## config.mk

```make
export PLATFORM = ihp-sg13g2
export DESIGN_NAME = rf_writeback_arbiter_flat
export DESIGN_NICKNAME = d
export VERILOG_FILES = /design/src/rtl/rf_writeback_arbiter_if.sv /design/src/rtl/rf_writeback_arbiter.sv /design/src/flat_wrapper.sv
export SDC_FILE = /design/constraint.sdc
export NUM_CORES = 1
export LEC_CHECK = 0
export ABC_AREA = 1
export BUFFER_PORTS_ARGS = -buffer_cell sg13g2_buf_1
export CAP_MARGIN = 20
export CORE_AREA = 17 17 218 221
export CTS_CLUSTER_SIZE = 4
export DETAILED_ROUTE_END_ITERATION = 8
export DIE_AREA = 0 0 235 238
export PLACE_DENSITY = 0.73
export SLEW_MARGIN = 30
export SYNTH_ARGS = -nofsm -noshare
export SYNTH_HDL_FRONTEND = slang
export SYNTH_SLANG_ARGS = --single-unit
```

## constraint.sdc

```tcl
create_clock -name clk -period 1 [get_ports clk]
set_input_delay 0.1 -clock clk [delete_from_list [all_inputs] [get_ports clk]]
set_output_delay 0.1 -clock clk [all_outputs]
set_load 0.02 [all_outputs]
```

## src/rtl/rf_writeback_arbiter_if.sv

```systemverilog
// Producer-side handshakes (ALU, crypto unit) and register-file write port
// bundled for rf_writeback_arbiter; slave = arbiter side, master = producers/RF.
interface rf_writeback_arbiter_if #(
  parameter int DATA_W = 32,
  parameter int ADDR_W = 5
);
  logic              alu_valid;
  logic              alu_ready;
  logic [ADDR_W-1:0] alu_reg;
  logic [DATA_W-1:0] alu_data;
  logic              cu_valid;
  logic              cu_ready;
  logic [ADDR_W-1:0] cu_reg;
  logic [DATA_W-1:0] cu_data;
  logic              write_enable;
  logic [ADDR_W-1:0] write_reg;
  logic [DATA_W-1:0] write_data;

  modport slave (
    input  alu_valid, alu_reg, alu_data, cu_valid, cu_reg, cu_data,
    output alu_ready, cu_ready, write_enable, write_reg, write_data
  );

  modport master (
    output alu_valid, alu_reg, alu_data, cu_valid, cu_reg, cu_data,
    input  alu_ready, cu_ready, write_enable, write_reg, write_data
  );
endinterface

```

## src/rtl/rf_writeback_arbiter.sv

```systemverilog
// Register-file writeback arbiter: ALU has priority, crypto-unit results queue in a FIFO
// with a starvation override. Optional pending-write bitmap via RF_WB_PEND_MASK_EN.
module rf_writeback_arbiter #(
  parameter int DATA_W       = 32,
  parameter int ADDR_W       = 5,
  parameter int FIFO_DEPTH   = 4,
  parameter int STARVE_LIMIT = 8
) (
  input  logic                  clk,
  input  logic                  rst,
  rf_writeback_arbiter_if.slave bus
`ifdef RF_WB_PEND_MASK_EN
  ,
  output logic [31:0]           pend_mask
`endif
);
  localparam int PTR_W = (FIFO_DEPTH > 1) ? $clog2(FIFO_DEPTH) : 1;
  localparam int CNT_W = $clog2(FIFO_DEPTH + 1);
  localparam int STV_W = $clog2(STARVE_LIMIT + 1);

  typedef struct packed {
    logic [ADDR_W-1:0] rd;
    logic [DATA_W-1:0] data;
  } entry_t;

  typedef enum logic [1:0] {SEL_IDLE, SEL_ALU, SEL_FIFO} sel_e;

  entry_t            mem_q [FIFO_DEPTH];
  logic [PTR_W-1:0]  wr_ptr_q, wr_ptr_d, rd_ptr_q, rd_ptr_d;
  logic [CNT_W-1:0]  count_q, count_d;
  logic [STV_W-1:0]  starve_q, starve_d;
  logic              we_q, we_d;
  logic [ADDR_W-1:0] wreg_q, wreg_d;
  logic [DATA_W-1:0] wdata_q, wdata_d;

  logic   fifo_full, fifo_nonempty, force_head, push, pop;
  sel_e   sel;
  entry_t winner;

  assign fifo_full     = (count_q == CNT_W'(FIFO_DEPTH));
  assign fifo_nonempty = (count_q != '0);
  assign force_head    = fifo_nonempty && (starve_q == STV_W'(STARVE_LIMIT));

  // Readiness depends on registered state only, so a pop never frees a slot the same cycle.
  assign bus.cu_ready  = !fifo_full;
  assign bus.alu_ready = !force_head;
  assign push          = bus.cu_valid && !fifo_full;
  assign pop           = (sel == SEL_FIFO);

  // NOTE: every always_comb output gets a default first so no path can infer a latch.
  always_comb begin
    sel = SEL_IDLE;
    if (force_head)         sel = SEL_FIFO;
    else if (bus.alu_valid) sel = SEL_ALU;
    else if (fifo_nonempty) sel = SEL_FIFO;
  end

  always_comb begin
    winner = mem_q[rd_ptr_q];
    if (sel == SEL_ALU) winner = '{rd: bus.alu_reg, data: bus.alu_data};
  end

  always_comb begin
    wr_ptr_d = push ? wr_ptr_q + PTR_W'(1) : wr_ptr_q;
    rd_ptr_d = pop  ? rd_ptr_q + PTR_W'(1) : rd_ptr_q;
    count_d  = count_q;
    if (push && !pop)      count_d = count_q + CNT_W'(1);
    else if (pop && !push) count_d = count_q - CNT_W'(1);

    starve_d = starve_q;
    if (!fifo_nonempty || pop)                   starve_d = '0;
    else if (starve_q != STV_W'(STARVE_LIMIT))   starve_d = starve_q + STV_W'(1);

    // Idle cycles drop the strobe but keep the last index/data on the port.
    we_d    = 1'b0;
    wreg_d  = wreg_q;
    wdata_d = wdata_q;
    if (sel != SEL_IDLE) begin
      we_d    = (winner.rd != '0);
      wreg_d  = winner.rd;
      wdata_d = winner.data;
    end
  end

  always_ff @(posedge clk) begin
    if (rst) begin
      wr_ptr_q <= '0;
      rd_ptr_q <= '0;
      count_q  <= '0;
      starve_q <= '0;
      we_q     <= 1'b0;
      wreg_q   <= '0;
      wdata_q  <= '0;
    end else begin
      wr_ptr_q <= wr_ptr_d;
      rd_ptr_q <= rd_ptr_d;
      count_q  <= count_d;
      starve_q <= starve_d;
      we_q     <= we_d;
      wreg_q   <= wreg_d;
      wdata_q  <= wdata_d;
    end
  end

  // NOTE: FIFO storage is deliberately not reset; only slots inside the occupancy window are read.
  always_ff @(posedge clk) begin
    if (push) mem_q[wr_ptr_q] <= '{rd: bus.cu_reg, data: bus.cu_data};
  end

  assign bus.write_enable = we_q;
  assign bus.write_reg    = wreg_q;
  assign bus.write_data   = wdata_q;

`ifdef RF_WB_PEND_MASK_EN
  always_comb begin
    pend_mask = '0;
    for (int i = 0; i < FIFO_DEPTH; i++) begin
      if (CNT_W'(i) < count_q) pend_mask[mem_q[rd_ptr_q + PTR_W'(i)].rd] = 1'b1;
    end
    if (we_q) pend_mask[wreg_q] = 1'b1;
    pend_mask[0] = 1'b0;
  end
`endif
endmodule

```

## src/flat_wrapper.sv

```systemverilog
// flat-port wrapper written by rule: the top's interface ports become plain ports
module rf_writeback_arbiter_flat 
#(
  parameter int DATA_W       = 32,
  parameter int ADDR_W       = 5,
  parameter int FIFO_DEPTH   = 4,
  parameter int STARVE_LIMIT = 8
)
  (clk, rst, bus_alu_valid, bus_alu_reg, bus_alu_data, bus_cu_valid, bus_cu_reg, bus_cu_data, bus_alu_ready, bus_cu_ready, bus_write_enable, bus_write_reg, bus_write_data);
  rf_writeback_arbiter_if #(.DATA_W(DATA_W), .ADDR_W(ADDR_W)) bus_i ();
  input  logic clk;
  input  logic rst;
  input wire logic [$bits(bus_i.alu_valid)-1:0] bus_alu_valid;
  input wire logic [$bits(bus_i.alu_reg)-1:0] bus_alu_reg;
  input wire logic [$bits(bus_i.alu_data)-1:0] bus_alu_data;
  input wire logic [$bits(bus_i.cu_valid)-1:0] bus_cu_valid;
  input wire logic [$bits(bus_i.cu_reg)-1:0] bus_cu_reg;
  input wire logic [$bits(bus_i.cu_data)-1:0] bus_cu_data;
  output wire logic [$bits(bus_i.alu_ready)-1:0] bus_alu_ready;
  output wire logic [$bits(bus_i.cu_ready)-1:0] bus_cu_ready;
  output wire logic [$bits(bus_i.write_enable)-1:0] bus_write_enable;
  output wire logic [$bits(bus_i.write_reg)-1:0] bus_write_reg;
  output wire logic [$bits(bus_i.write_data)-1:0] bus_write_data;
  assign bus_i.alu_valid = bus_alu_valid;
  assign bus_i.alu_reg = bus_alu_reg;
  assign bus_i.alu_data = bus_alu_data;
  assign bus_i.cu_valid = bus_cu_valid;
  assign bus_i.cu_reg = bus_cu_reg;
  assign bus_i.cu_data = bus_cu_data;
  assign bus_alu_ready = bus_i.alu_ready;
  assign bus_cu_ready = bus_i.cu_ready;
  assign bus_write_enable = bus_i.write_enable;
  assign bus_write_reg = bus_i.write_reg;
  assign bus_write_data = bus_i.write_data;
  rf_writeback_arbiter #(.DATA_W(DATA_W), .ADDR_W(ADDR_W), .FIFO_DEPTH(FIFO_DEPTH), .STARVE_LIMIT(STARVE_LIMIT)) u_core (.clk(clk), .rst(rst), .bus(bus_i));
endmodule
```

# Word-level counts from Yosys, hierarchy flattened
# Memories as Yosys holds them, arrays and structs flattened. A register that Yosys moved wholly into a read port is not among the register bits.
# Cells that the tools add are included.
# op_classes
addsub,5
muxes,10
bitwise,1
n_eq_ne,5
n_reduce_logical,16
# ops
operator,count
37-bit two-way mux,1
2-bit two-way mux,5
3-bit two-way mux,2
1-bit zero test,5
5-bit nonzero test,1
2-bit by 1-bit adder with 2-bit output (second input constant),2
4-bit by 1-bit adder with 4-bit output (second input constant),1
4-bit equality test (second input constant),1
1-bit logical AND,4
4-bit inequality test (second input constant),1
2-bit nonzero test,2
2-bit OR reduction,2
3-bit by 1-bit adder with 3-bit output (second input constant),1
3-bit equality test (second input constant),1
3-bit nonzero test,1
3-bit by 1-bit subtractor with 3-bit output (second input constant),1
2-bit by 1-bit equality test with 1-bit output (second input constant),1
2-bit equality test (second input constant),1
1-bit two-way mux,2
1-bit logical OR,1
1-bit NOT,1
# word_totals
output_inout_bits,40
register_bits,49
wordCells,45
ramBits,148
inputBits,78
mem_count,1
# mem_list
name,depth,word_bits,rd,rd_ports_with_merged_regs,write_ports,line,text
u_core.mem_q,4,37,1,1,1,rf_writeback_arbiter.sv:28,entry_t mem_q [FIFO_DEPTH];

# Depth between registers and ports, before layout
# Gate-level depths: netlist of run 1.
# logic_depth
depth_word,8
ltp_mapped,11
depth_no_buf,10

# Worst setup path before layout of run 1
# Ideal clock, no wire load.
# synth_timing
path_kind,register to register
startpoint,register u_core.count_q[0]
endpoint,memory u_core.mem_q[2][10] (netlist name)
required_ns,0.877
setup_time_ns,0.123
path_buffers,3
period_less_slack_ns,1.082
path_slack_ns,-0.082
stages_incl_launch_ff,10
arrival_ns,0.959
cell_sequence,dfrbpq_1 > nor2_2 > nand2_1 > nand2_2 > inv_2 > nand3_1 > buf_1 > buf_8 > buf_4 > o21ai_1
# synth_between
elab_chain_len,5
# synth_rtl
item,line,text
start: declaration,rf_writeback_arbiter.sv:30,"logic [CNT_W-1:0] count_q, count_d;"
start signal: assignment,rf_writeback_arbiter.sv:97,count_q <= count_d;
3-bit equality test,rf_writeback_arbiter.sv:40,assign fifo_full = (count_q == CNT_W'(FIFO_DEPTH));
1-bit zero test,--,
net bus_cu_ready,flat_wrapper.sv:20,output wire logic [$bits(bus_i.cu_ready)-1:0] bus_cu_ready;
1-bit logical AND,rf_writeback_arbiter.sv:47,assign push = bus.cu_valid && !fifo_full;
1-bit two-way mux,rf_writeback_arbiter.sv:107,"if (push) mem_q[wr_ptr_q] <= '{rd: bus.cu_reg, data: bus.cu_data};"
1-bit two-way mux (not written as such),rf_writeback_arbiter.sv:107,
end: declaration,rf_writeback_arbiter.sv:28,
# The timed path passes the listed nets, and every way through them passes these cells.

# Worst setup path after layout of run 1
# layout_timing
startpoint,register u_core.count_q[0]
endpoint,memory u_core.mem_q[1][32] (netlist name)
# layout_between
elab_chain_len,5
# layout_rtl
item,line
3-bit equality test,rf_writeback_arbiter.sv:40
1-bit zero test,rf_writeback_arbiter.sv:47
1-bit logical AND,rf_writeback_arbiter.sv:47
1-bit two-way mux,rf_writeback_arbiter.sv:107
1-bit two-way mux (not written as such),rf_writeback_arbiter.sv:107
# Every way passes these cells.

==> results.md, run 1 <==
Layout:
- The repair_antennas step left the layout with diodes totalling 0.
- The number of flip-flops in the largest register is 148.
- The layout overhead on the synthesized area is 52.84%.
- In the final layout, the share of cells above drive strength 1 is 20.11%.
- The number of nets in the layout is 1718.

Power:
- The combinational share of power is 22.8%.
- The net switching share of the total power is 23.86%.
- Sequential cells burn 51.9% of the power.
- The clock power share is 25.3%.
- The net switching power is 0.006881 W.
- The internal portion of the total power is 0.02196 W.
- The standby leakage power is 1146 nW.
- The worst-case vdd ir drop is 33.73 mV.
- The power density over the cells is 1098 nW/um^2.

Timing:
- The number of endpoints with negative hold slack in the final report came to 0.
- Dividing the final minimum period by the clock period gives 122.7%.
- The number of max-fanout violations in the final report is 1.
- The count of final max-slew check failures came to 0.
- The worst clock skew is 0.007788 ns.
- Across all setup checks in the final design, the least slack found is -0.2274 ns.
- The achievable clock frequency is 0.8148 GHz.
- The sum of negative setup slack is -26.64 ns.
- The number of failing setup endpoints in the final timing report is 194.
- The remaining max-slew budget at the tightest pin is 91.52%.
- The slew at the pin closest to its max-slew limit is 0.2125 ns.
- Setup repair after global routing could not meet its margin everywhere.
- For the finished layout, the period the worst path requires is 1.227 ns.

Die:
- The die span in y is 238 um.
- During I/O placement, the number of pins put on the boundary was 118.
- The area of the core is 40200 um^2.
- The flow inserted 0 tap cells.
- The area enclosed by the die boundary is 55930 um^2.
- The overall die width is 235 um.
- The number of placement rows is 53.
- The starting density of the core is 42.74%.

Synth:
- Synthesis inferred 199 register bits.
- The register area share after synthesis is 56.74%.
- For this run, the number of Yosys warnings is 1.
- The average cell area after synthesis is 16.06 um^2.
- The number of distinct library cell variants in the gate-level netlist after synthesis is 25.
- The cell area after synthesis is 17180 um^2.
- sg13g2_dfrbpq_1 takes more of the synthesized area than any other cell.
- Of the post-synthesis cell area, the dominant cell type holds 56.74%.
- After synthesis, the cell types taking the most area are sg13g2_dfrbpq_1 (57%), sg13g2_o21ai_1 (14%), sg13g2_nand2_1 (10%).
- The count of mapped cells out of synthesis is 1070.

Worst setup path:
- Together, buffers and inverters on the worst path number 3.
- The critical path crosses 9 cells after its start point.
- The worst setup path is captured at a register.
- The startpoint-to-endpoint class of the critical path is reg -> reg.
- STA classifies the critical path startpoint as a register.
- The arrival time of the worst setup path is 1.45 ns.
- The library cell contributing the largest single delay on the critical path is sg13g2_dfrbpq_2.
- Counting cells, the worst reg-to-reg path comes to 9.
- The kind of cell adding the most delay to the critical path is simple AND/OR/NAND/NOR gates.
- Counting stages on the worst path, the most repeated cell is sg13g2_nand2_2.
- The largest single stage delay on the critical path is 0.19 ns.
- For the worst setup path, the data required time is 1.22 ns.
- The signal on the critical path passes through nor2_2, buf_1, nand2_2, nand2_2, nor2_2, nand2_2, buf_8, buf_16, o21ai_1.
- In this run the worst path has a maximum fanout of 8.

Clock network:
- Clock-pin slew was measured on the worst setup and hold paths at 0.03 ns.
- The number of clock sinks is 199.
- CTS built an H-tree with a depth of 5.
- Counting the buffers created by CTS gives 49.
- In this run the clock root is driven by a sg13g2_buf_8.
- The clock network latency to the later pin of the worst-skew pair is 0.38 ns.
- No sink is reached through more buffers than the 3 on the longest clock path.
- TritonCTS built the clock tree.

Run:
- Across the run, the number of max-cap violations was 0.

Global routing:
- The first global-routing pass estimated 59.60 mm of wire.
- The initial antenna violation count came to 0.
- Entering global routing, the biggest net connects 17 pins.
- Global routing used 8.932% of the available tracks.
- The total overflow left after global routing is 0.
- The via count of the first global-routing pass came to 9035.

Placed design:
- The setup slack after placement is -0.1940 ns.
- The routability-driven placement congestion ratio is 0.4718.
- The count of port buffers added during placement is 117.
- Once detailed placement completed, the half-perimeter wirelength came to 27.63 mm.

Detailed routing:
- The total number of vias is 9261.
- The per-cell routed wire length is 25.86 um.
- The count of routing violations after the opening detailed-route iteration is 592.
- The first detailed-routing pass ran for 4 iterations.
- In the routed layout, each cell is associated on average with a via count of 5.626.
- The final antenna-violating net count is 0.
- For this run, design rule violations remaining after detail routing come to 0.
- The overall routed net length is 42.57 mm.
- The routed wire length on Metal3 is 18.06 mm.
- Detailed routing placed a total of 2.264 mm of wire on Metal4.
- For this block, wires on Metal2 add up to 22.25 mm.

Min path:
- The cell depth of the worst hold path is 5.
- The class of the tightest hold or removal check is in -> reg.

Outcome:
- The checks that failed: fanout limit, setup timing.
- The flow ran to the end, but the final reports show violations.
## worst register-to-register path, delay by kind of cell (launching register included)
family | cells | stage delay [ns]
DFF | 1 | 0.19
buffers and inverters | 3 | 0.32
AOI/OAI and AO/OA | 1 | 0.13
and+or+nand+nor | 5 | 0.44
## stage by stage
step                      utilization, %  area [um^2]  cells  power (W)  hold slack, ns
after floorplan                        -        18650   1268    0.01757          0.2452
after global placement             51.25        20600   1481    0.01938          0.2753
after detailed placement           51.25        20600   1481    0.01958          0.2792
after CTS                          61.77        24830   1630    0.02789        0.004751
after global routing               65.32        26260   1646    0.02991         0.01537
final                              65.32        26260   1646    0.02884         0.01740
## layout by cell type (no fill, tap or decap), types with 66 or more instances in the layout
cell type	netlist	final
sg13g2_buf_1	19	180
sg13g2_nand2_2	6	87
sg13g2_buf_16	2	74
sg13g2_nand2_1	236	155
sg13g2_dlygate4sd3_1	0	66
sg13g2_inv_1	104	105
sg13g2_o21ai_1	271	271
sg13g2_dfrbpq_1	199	192
sg13g2_buf_8	13	83
sg13g2_tiehi	1	199
## final cells by class
cell class / count / area, um^2
clock inverters: 7 / 38.10
fillers: 1749 / 13940
multi-input cells: 689 / 6267
tie cells: 199 / 1444
clock buffers: 50 / 1511
inverters: 107 / 624.2
repair buffers: 395 / 6612
flip-flops and latches: 199 / 9761
## cell usage after synthesis
cell and count:
sg13g2_o21ai_1 271, sg13g2_nand2_1 236, sg13g2_dfrbpq_1 199, sg13g2_inv_1 104
sg13g2_a21oi_1 70, sg13g2_nor2_1 44, sg13g2_nand3_1 25, sg13g2_buf_2 22
sg13g2_buf_1 19, sg13g2_buf_4 18, sg13g2_a21o_1 17, sg13g2_buf_8 13
sg13g2_nor3_1 9, sg13g2_nand2_2 6, sg13g2_buf_16 2, sg13g2_inv_2 2
sg13g2_nand4_1 2, sg13g2_nor2_2 2, sg13g2_nor2b_1 2, sg13g2_xnor2_1 2
sg13g2_and2_1 1, sg13g2_inv_4 1, sg13g2_nand2b_1 1, sg13g2_nand3b_1 1
sg13g2_tiehi 1
## timing repair
item / 4_1_cts / 5_1_grt
setup endpoints to repair: 179 / 201
hold endpoints to repair: 163 / 0
setup buffers: 28 / 23
hold buffers: 66 / 0
pin swaps: 38 / 69
resized for setup: 171 / 153
## routing by layer
layer   GRT usage, %  up-vias  part of all wire (%)
Metal5             0        -                     0
Metal4        0.2355        0                   5.3
Metal2         21.78     4285                    52
Metal3         14.39      342                    42
Metal1             -     4634                     -
## logic make-up (layout without fill, tap and decap cells)
family / after synthesis / count (layout) / share of synthesized area (%)
DFF: 199 / 199 / 56.74
xor gates and xnor gates: 2 / 2 / 0.1690
and+or+nand+nor: 329 / 329 / 14.54
buffers and inverters: 181 / 559 / 9.241
AOI/OAI and AO/OA: 358 / 358 / 19.26
other: 1 / 199 / 0.04224
## path summary, 6_finish.rpt
check        slack [ns]                                  start                                    end
max               -0.23         u_core.count_q[0]$_SDFFE_PP0P_          u_core.mem_q[1][32]$_DFFE_PP_
min                0.02                         bus_alu_reg[3]   u_core.bus.write_reg[3]$_SDFFE_PP0P_
max reg2reg       -0.23         u_core.count_q[0]$_SDFFE_PP0P_          u_core.mem_q[1][32]$_DFFE_PP_
min reg2reg        0.29  u_core.bus.write_data[4]$_SDFFE_PP0P_  u_core.bus.write_data[4]$_SDFFE_PP0P_
## power groups by stage
stage                     clock network (W)  logic (W)  registers (W)
after floorplan                           0    0.00277         0.0148
after global placement                    0    0.00460         0.0148
after detailed placement                  0    0.00473         0.0149
after CTS                           0.00730    0.00576         0.0148
after global routing                0.00767    0.00712         0.0151
final                               0.00730    0.00658         0.0150
Note: power is estimated with default switching activity, not from simulation.
==> run 2: changes to the inputs <==
Settings changed: CORE_AREA 17 17 218 221 to 20 20 221 224, DIE_AREA 0 0 235 238 to 0 0 241 244, HOLD_SLACK_MARGIN set to 0.08.
==> run 2 against run 1 <==
The flow still finishes with violations (fanout limit, setup timing); power shrank 0.53%; non-clock buffer count up 1; critical path depth increased by 2; largest cell class unchanged; largest power group unchanged; worst hold slack gained 0.086 ns.
==> results.md, run 2 (same netlist as run 1, synthesis figures left out) <==
Worst setup path:
- The length in cells of the worst reg-to-reg path came to 11 (was 9).
- List of cells traversed by the critical path: nor2_2, buf_2, nand2_2, nand2_2, nor2_2, buf_1, nand2_2, buf_8, buf_8, nand2_1, o21ai_1 (was nor2_2, buf_1, nand2_2, nand2_2, nor2_2, nand2_2, buf_8, buf_16, o21ai_1).
- The most common cell type on the critical path is sg13g2_nand2_2 (unchanged).
- The critical register-to-register path startpoint is u_core.count_q[0]$_SDFFE_PP0P_ (unchanged).
- The internal reg-to-reg setup slack is -0.30 ns (was -0.23 ns).
- The required arrival time at the worst endpoint is 1.24 ns (was 1.22 ns).
- The arrival time of the worst setup path is 1.54 ns (was 1.45 ns).
- The terminus of the critical flop-to-flop path is u_core.mem_q[3][5]$_DFFE_PP_ (was u_core.mem_q[1][32]$_DFFE_PP_).
- The library cell contributing the largest single delay on the critical path was sg13g2_dfrbpq_2 (unchanged).
- The count of buffer and inverter cells on the critical path came to 4 (was 3).
- The kind of cell adding the most delay to the critical path is simple AND/OR/NAND/NOR gates (unchanged).
- The timing startpoint of the critical path is u_core.count_q[0]$_SDFFE_PP0P_ (unchanged).
- The largest stage delay on the critical path came to 0.19 ns (about the same).
- The maximum fanout count along the critical path is 5 (was 8).
- The startpoint-to-endpoint class of the critical path was reg -> reg (unchanged).
- The kind of capture point of the worst setup path is a register (unchanged).
- The critical path launch point type is a register (unchanged).

Layout:
- The number of nets in the layout is 1719 (was 1718).
- The commonest non-fill, non-tap cell in the layout was sg13g2_o21ai_1 (unchanged).
- The antenna diode instance count is 0 (unchanged).
- The ratio of cells with drive above 1 in the final layout came to 19.06% (was 20.11%).
- The filler cell count came to 1744 (was 1749).
- Commonest non-fill, non-tap cells in the layout: sg13g2_o21ai_1 (271), sg13g2_tiehi (199), sg13g2_dfrbpq_1 (194) (was sg13g2_o21ai_1 (271), sg13g2_tiehi (199), sg13g2_dfrbpq_1 (192)).
- The final cell utilization of the core came to 65.13% (was 65.32%).
- The number of flip-flops in the largest register came to 148 (unchanged).
- The layout overhead on the synthesized area came to 52.37% (was 52.84%).

Outcome:
- Outcome: finished with violations (unchanged).
- Failing checks: fanout limit, setup timing (unchanged).

Global routing:
- The largest net degree at the start of global routing is 17 (unchanged).
- The global-route wire length before repair is 60.21 mm (was 59.60 mm).
- The total overflow reported by the global router is 0 (unchanged).
- The initial antenna violation count is 0 (unchanged).
- The total track usage is 8.740% (was 8.932%).
- The via count of the first global-routing pass is 8982 (was 9035).

Clock network:
- The number of H-tree levels is 5 (unchanged).
- The CTS tree was done (unchanged).
- The clock network latency to the later pin of the worst-skew pair came to 0.37 ns (was 0.38 ns).
- The clock slew at the register clock pins of the worst setup and hold paths is 0.03 ns (about the same).
- The maximum number of buffers from clock root to sink is 3 (unchanged).
- The cell at the root of the clock tree is sg13g2_buf_8 (unchanged).
- The number of clock sinks is 199 (unchanged).
- The number of buffers inserted during clock tree synthesis is 49 (unchanged).

Power:
- The worst-case vdd ir drop is 27.54 mV (was 33.73 mV).
- The portion of total power attributed to sequential cells is 52.0% (was 51.9%).
- The total internal power was 0.02186 W (was 0.02196 W).
- The net switching power is 0.006825 W (was 0.006881 W).
- The net switching share of the total power is 23.79% (was 23.86%).
- The standby leakage power is 1151 nW (was 1146 nW).
- The power density over the cells is 1096 nW/um^2 (was 1098 nW/um^2).
- The clock power share is 25.4% (was 25.3%).
- The combinational share of power is 22.7% (was 22.8%).

Timing:
- The final worst slack came to -0.2977 ns (was -0.2274 ns).
- The number of max-fanout violations in the final report is 1 (unchanged).
- The final worst hold slack is 0.1033 ns (was 0.01740 ns).
- The remaining max-slew budget at the tightest pin is 91.36% (was 91.52%).
- The final cycle utilization of the critical path is 129.8% (was 122.7%).
- Unrepaired setup endpoints after global routing: true (unchanged).
- The time the final worst path needs with I/O delays and setup was 1.298 ns (was 1.227 ns).
- The number of endpoints with negative hold slack in the final report is 0 (unchanged).
- The number of failing setup endpoints in the final timing report is 196 (was 194).
- The count of final max-slew check failures is 0 (unchanged).
- The slew at the pin closest to its max-slew limit is 0.2167 ns (was 0.2125 ns).
- The achievable clock frequency is 0.7706 GHz (was 0.8148 GHz).
- The worst clock skew was 0.007243 ns (was 0.007788 ns).

Die:
- The starting density of the core is 42.74% (unchanged).
- The area of the core is 40200 um^2 (unchanged).
- The number of placement rows came to 53 (unchanged).
- The die span in y is 244 um (was 238 um).
- The number of top-level pins is 118 (unchanged).
- The well-tap cell count is 0 (unchanged).
- The overall die width is 241 um (was 235 um).
- The area enclosed by the die boundary is 58800 um^2 (was 55930 um^2).

Placed design:
- The total half-perimeter wirelength after legalization and detailed placement is 27.68 mm (was 27.63 mm).
- The setup slack after placement is -0.2021 ns (was -0.1940 ns).
- The routability-driven placement congestion ratio is 0.5191 (was 0.4718).
- The count of port buffers added during placement is 117 (unchanged).

Min path:
- The class of the tightest hold or removal check is in -> reg (unchanged).
- The cell depth of the worst hold path was 5 (unchanged).
- The launch instance of the worst min-delay path is rst (was bus_alu_reg[3]).
- The endpoint with the worst hold slack is u_core.count_q[2]$_SDFFE_PP0P_ (was u_core.bus.write_reg[3]$_SDFFE_PP0P_).

Run:
- The number of max-cap violations is 0 (unchanged).

Detailed routing:
- The via density per instance was 5.530 (was 5.626).
- The total number of vias came to 9108 (was 9261).
- The overall routed net length was 42.59 mm (was 42.57 mm).
- The count of routing violations after the opening detailed-route iteration came to 478 (was 592).
- The per-cell routed wire length is 25.86 um (about the same).
- The total DRC errors in the routed layout was 0 (unchanged).
- The final antenna-violating net count is 0 (unchanged).
- The number of optimization iterations in the first detailed-route pass is 4 (unchanged).
run 2: cell types whose count changed in the layout (fill, tap and decap cells not counted), moves of 2 or more:
cell	previous run	this run
sg13g2_buf_4	8	17
sg13g2_dfrbpq_1	192	194
sg13g2_nand2_2	87	67
sg13g2_nand2_1	155	175
sg13g2_buf_2	34	20
sg13g2_dlygate4sd3_1	66	72
sg13g2_dfrbpq_2	7	5
sg13g2_nor2_1	33	26
sg13g2_nor2_2	13	20
sg13g2_buf_8	83	90
sg13g2_buf_16	74	67
run 2: final cells by class:
| class | count | area [um^2] | share of cell area (%) |
|---|---|---|---|
| Clock inverter | 7 | 38.10 | 0.1456 |
| Timing Repair Buffer | 396 | 6561 | 25.06 |
| Clock buffer | 50 | 1511 | 5.774 |
| Inverter | 107 | 633.2 | 2.419 |
| Sequential cell | 199 | 9758 | 37.27 |
| Tie cell | 199 | 1444 | 5.517 |
| Multi-Input combinational cell | 689 | 6232 | 23.81 |
run 2: per-layer routing:
layer	global-route usage (%)	wire, um	vias up
Metal1	-	-	4622
Metal2	21.52	22230	4171
Metal3	14.00	18180	313
Metal4	0.3234	2172	2
Metal5	0	9	-
run 2: worst max path at each step:
| stage | endpoint | slack, ns | depth (start not counted) |
|---|---|---|---|
| 5_1_grt | u_core.mem_q[3][2]$_DFFE_PP_ | -0.35 | 10 |
| 3_5_place_dp | u_core.mem_q[0][34]$_DFFE_PP_ | -0.20 | 9 |
| 2_1_floorplan | u_core.bus.write_data[1]$_SDFFE_PP0P_ | -0.07 | 10 |
| 6_report | u_core.mem_q[3][5]$_DFFE_PP_ | -0.30 | 11 |
| 4_1_cts | u_core.mem_q[1][1]$_DFFE_PP_ | -0.16 | 10 |
| 3_3_place_gp | u_core.mem_q[0][35]$_DFFE_PP_ | -0.15 | 10 |
run 2: power groups by stage:
stage               Sequential [W]  Clock [W]  Combinational (W)
floorplan                   0.0148          0            0.00277
global placement            0.0148          0            0.00464
detailed placement          0.0148          0            0.00476
CTS                         0.0148    0.00726            0.00577
global route                0.0151    0.00763            0.00706
finish                      0.0149    0.00727            0.00651
run 2: worst min-delay path, stage by stage:
cell and delay [ns]:
sg13g2_buf_1 0.12, sg13g2_inv_1 0.06, sg13g2_buf_1 0.09, sg13g2_nand2_1 0.04, sg13g2_nor2_1 0.03
run 2: what timing repair did:
item,CTS,global route
endpoints found under the hold margin,184,4
setup endpoints to repair,195,197
hold buffers,71,1
setup buffers,21,15
resized for setup,177,121
pin swaps,58,56
run 2: metrics by stage:
step                setup TNS, ns  std cells  total power (W)  cell area [um^2]
floorplan                  -1.668       1268          0.01757             18650
detailed placement         -20.88       1491          0.01959             20660
global route               -49.77       1647          0.02974             26180
CTS                        -20.15       1636          0.02780             24970
finish                     -37.06       1647          0.02869             26180
global placement           -14.22       1491          0.01940             20660
==> run 3: changes to the inputs <==
Settings changed: BUFFER_PORTS_ARGS -buffer_cell sg13g2_buf_1 to not set, CTS_BUF_LIST set to sg13g2_buf_4 sg13g2_buf_8 sg13g2_buf_16, DONT_BUFFER_PORTS set to 1, PLACE_DENSITY 0.73 to 0.69, SLEW_MARGIN 30 to not set.
==> run 3 against run 2 <==
The flow still finishes with violations (fanout limit, setup timing); power fell by 0.28%; flip-flop and latch count did not move; core utilization fell by 0.21 points; worst hold slack improved by 0.15 ns; clock power barely moved; non-clock buffer count fell by 90; first-iteration DRC count rose by 18%; cell count fell by 5.5%; critical path type unchanged.
==> results.md, run 3 (same netlist as run 1, synthesis figures left out) <==
Worst setup path:
- The kind of capture point of the worst setup path is a register (unchanged).
- The internal reg-to-reg setup slack is -0.26 ns (was -0.30 ns).
- The required arrival time at the worst endpoint is 1.25 ns (was 1.24 ns).
- The most common cell type on the critical path is sg13g2_nand2_2 (unchanged).
- List of cells traversed by the critical path: nor2_2, nand2_2, nand2_2, buf_1, buf_2, buf_8, nand3_1, nand2_2, nand2_1, nor2b_2, a21oi_1 (was nor2_2, buf_2, nand2_2, nand2_2, nor2_2, buf_1, nand2_2, buf_8, buf_8, nand2_1, o21ai_1).
- The count of buffer and inverter cells on the critical path was 3 (was 4).
- The largest stage delay on the critical path is 0.19 ns (about the same).
- The maximum fanout count along the critical path is 4 (was 5).
- The arrival time of the worst setup path is 1.51 ns (was 1.54 ns).
- The kind of cell adding the most delay to the critical path is simple AND/OR/NAND/NOR gates (unchanged).
- The timing startpoint of the critical path is u_core.count_q[0]$_SDFFE_PP0P_ (unchanged).
- The library cell contributing the largest single delay on the critical path is sg13g2_dfrbpq_2 (unchanged).
- The startpoint-to-endpoint class of the critical path is reg -> reg (unchanged).
- The critical path launch point type was a register (unchanged).
- The terminus of the critical flop-to-flop path was u_core.bus.write_enable$_SDFF_PP0_ (was u_core.mem_q[3][5]$_DFFE_PP_).
- The length in cells of the worst reg-to-reg path is 11 (unchanged).
- The critical register-to-register path startpoint is u_core.count_q[0]$_SDFFE_PP0P_ (unchanged).

Global routing:
- The largest net degree at the start of global routing was 17 (unchanged).
- The total overflow reported by the global router is 0 (unchanged).
- The via count of the first global-routing pass was 8915 (was 8982).
- The global-route wire length before repair was 60.82 mm (was 60.21 mm).
- The total track usage came to 8.914% (was 8.740%).
- The initial antenna violation count is 0 (unchanged).

Detailed routing:
- The via density per instance was 5.686 (was 5.530).
- The total number of vias is 8853 (was 9108).
- The number of optimization iterations in the first detailed-route pass came to 5 (was 4).
- The final antenna-violating net count was 0 (unchanged).
- The per-cell routed wire length came to 26.97 um (was 25.86 um).
- The detailed-routed wire length on Metal4 is 2.050 mm (was 2.172 mm).
- The count of routing violations after the opening detailed-route iteration came to 563 (was 478).
- The total DRC errors in the routed layout is 0 (unchanged).
- The Metal2 wire length was 21.78 mm (was 22.23 mm).
- The overall routed net length is 42.00 mm (was 42.59 mm).
- The routed wire length on Metal3 is 18.16 mm (was 18.18 mm).

Min path:
- The launch instance of the worst min-delay path was bus_alu_data[20] (was rst).
- The class of the tightest hold or removal check was in -> reg (unchanged).
- The cell depth of the worst hold path is 3 (was 5).
- The endpoint with the worst hold slack was u_core.bus.write_data[20]$_SDFFE_PP0P_ (was u_core.count_q[2]$_SDFFE_PP0P_).

Power:
- The power density over the cells is 1096 nW/um^2 (about the same).
- The standby leakage power is 1155 nW (was 1151 nW).
- The final total power was 0.02861 W (was 0.02869 W).
- The worst-case vdd ir drop came to 36.17 mV (was 27.54 mV).

Layout:
- The number of flip-flops in the largest register was 148 (unchanged).
- The number of standard cells in the final layout excluding fillers is 1557 (was 1647).
- The number of nets in the layout is 1629 (was 1719).
- The layout overhead on the synthesized area was 51.89% (was 52.37%).
- The final cell utilization of the core is 64.92% (was 65.13%).
- The antenna diode instance count is 0 (unchanged).
- The commonest non-fill, non-tap cell in the layout is sg13g2_o21ai_1 (unchanged).
- The post-layout instance area is 26090 um^2 (was 26180 um^2).
- Commonest non-fill, non-tap cells in the layout: sg13g2_o21ai_1 (271), sg13g2_tiehi (199), sg13g2_dfrbpq_1 (193) (was sg13g2_o21ai_1 (271), sg13g2_tiehi (199), sg13g2_dfrbpq_1 (194)).
- The ratio of cells with drive above 1 in the final layout is 23.31% (was 19.06%).
- The filler cell count is 1791 (was 1744).

Timing:
- The time the final worst path needs with I/O delays and setup was 1.258 ns (was 1.298 ns).
- The worst clock skew was 0.01160 ns (was 0.007243 ns).
- The achievable clock frequency is 0.7950 GHz (was 0.7706 GHz).
- The final worst slack was -0.2579 ns (was -0.2977 ns).
- The number of endpoints with negative hold slack in the final report is 0 (unchanged).
- The final worst hold slack was 0.2493 ns (was 0.1033 ns).
- The count of final max-slew check failures is 0 (unchanged).
- Unrepaired setup endpoints after global routing: true (unchanged).
- The remaining max-slew budget at the tightest pin is 88.01% (was 91.36%).
- The slew at the pin closest to its max-slew limit came to 0.3007 ns (was 0.2167 ns).
- The number of failing setup endpoints in the final timing report is 198 (was 196).
- The number of max-fanout violations in the final report is 2 (was 1).
- The final cycle utilization of the critical path came to 125.8% (was 129.8%).

Clock network:
- The number of buffers inserted during clock tree synthesis is 49 (unchanged).
- The cell at the root of the clock tree was sg13g2_buf_8 (unchanged).
- The clock network latency to the later pin of the worst-skew pair came to 0.38 ns (was 0.37 ns).
- The number of H-tree levels came to 5 (unchanged).
- The clock slew at the register clock pins of the worst setup and hold paths is 0.03 ns (about the same).
- The CTS tree is done (unchanged).
- The maximum number of buffers from clock root to sink was 3 (unchanged).
- The number of clock sinks came to 199 (unchanged).

Die:
- The die span in y is 244 um (unchanged).
- The starting density of the core is 42.74% (unchanged).
- The number of top-level pins was 118 (unchanged).
- The area of the core came to 40200 um^2 (unchanged).
- The number of placement rows is 53 (unchanged).
- The overall die width is 241 um (unchanged).
- The well-tap cell count is 0 (unchanged).
- The area enclosed by the die boundary came to 58800 um^2 (unchanged).

Outcome:
- Outcome: finished with violations (unchanged).
- Failing checks: fanout limit, setup timing (unchanged).

Placed design:
- The area of placed instances is 20030 um^2 (was 20660 um^2).
- The cell total after placement came to 1380 (was 1491).
- The total half-perimeter wirelength after legalization and detailed placement is 27.58 mm (was 27.68 mm).
- The count of port buffers added during placement is 0 (was 117).
- The routability-driven placement congestion ratio is 0.5144 (was 0.5191).

Run:
- The number of max-cap violations is 0 (unchanged).
-- run 3: cell types whose count changed in the layout (fill, tap and decap cells not counted), moves of 10 or more --
cell            change
sg13g2_nor2_2      -10
sg13g2_buf_16      +12
sg13g2_nand2_2     +52
sg13g2_nand2_1     -52
sg13g2_buf_1      -111
sg13g2_nor2_1      +10
-- run 3: layout make-up --
| cell class | count | area [um^2] | area share [%] |
|---|---|---|---|
| Tie cell | 199 | 1444 | 5.535 |
| Inverter | 107 | 629.6 | 2.413 |
| Timing Repair Buffer | 306 | 6370 | 24.41 |
| Clock inverter | 8 | 43.55 | 0.1669 |
| Sequential cell | 199 | 9760 | 37.40 |
| Clock buffer | 49 | 1504 | 5.764 |
| Multi-Input combinational cell | 689 | 6343 | 24.31 |
-- run 3: worst max path at each step --
stage	depth (start not counted)	slack, ns	endpoint
finish	11	-0.26	u_core.bus.write_enable$_SDFF_PP0_
global route	11	-0.32	u_core.bus.write_enable$_SDFF_PP0_
CTS	10	-0.11	u_core.bus.write_data[25]$_SDFFE_PP0P_
detailed placement	11	-0.24	u_core.bus.write_reg[2]$_SDFFE_PP0P_
global placement	10	-0.13	u_core.bus.write_enable$_SDFF_PP0_
floorplan	10	-0.07	u_core.bus.write_data[1]$_SDFFE_PP0P_
-- run 3: repair_timing --
action / CTS / global route
gates resized for setup: 248 / 103
endpoints found under the hold margin: 199 / 44
hold buffers: 76 / 3
pin swaps: 51 / 28
setup buffers: 40 / 18
endpoints found under the setup margin: 183 / 200
-- run 3: metrics by stage --
stage / TNS, ns / setup slack [ns]
after floorplan: -1.668 / -0.06547
after global placement: -9.148 / -0.1273
after detailed placement: -12.41 / -0.2444
after CTS: -9.402 / -0.1117
after global routing: -40.42 / -0.3166
final: -28.04 / -0.2579
-- run 3: tightest hold or removal path, cell delays in order --
cell and delay [ns]:
sg13g2_dlygate4sd3_1 0.35, sg13g2_nor2_1 0.05, sg13g2_o21ai_1 0.07
-- run 3: metal layers --
layer	global-route usage (%)	share of wire (%)	vias up
Metal3	14.17	43	313
Metal1	-	-	4465
Metal2	21.89	52	4071
Metal5	0	0.036	-
Metal4	0.5340	4.9	4
-- run 3: report_power, final --
group	switching (W)	internal (W)
logic	0.00303	0.00311
clock network	0.00247	0.00477
registers	0.00125	0.0140
total	0.00675	0.0219
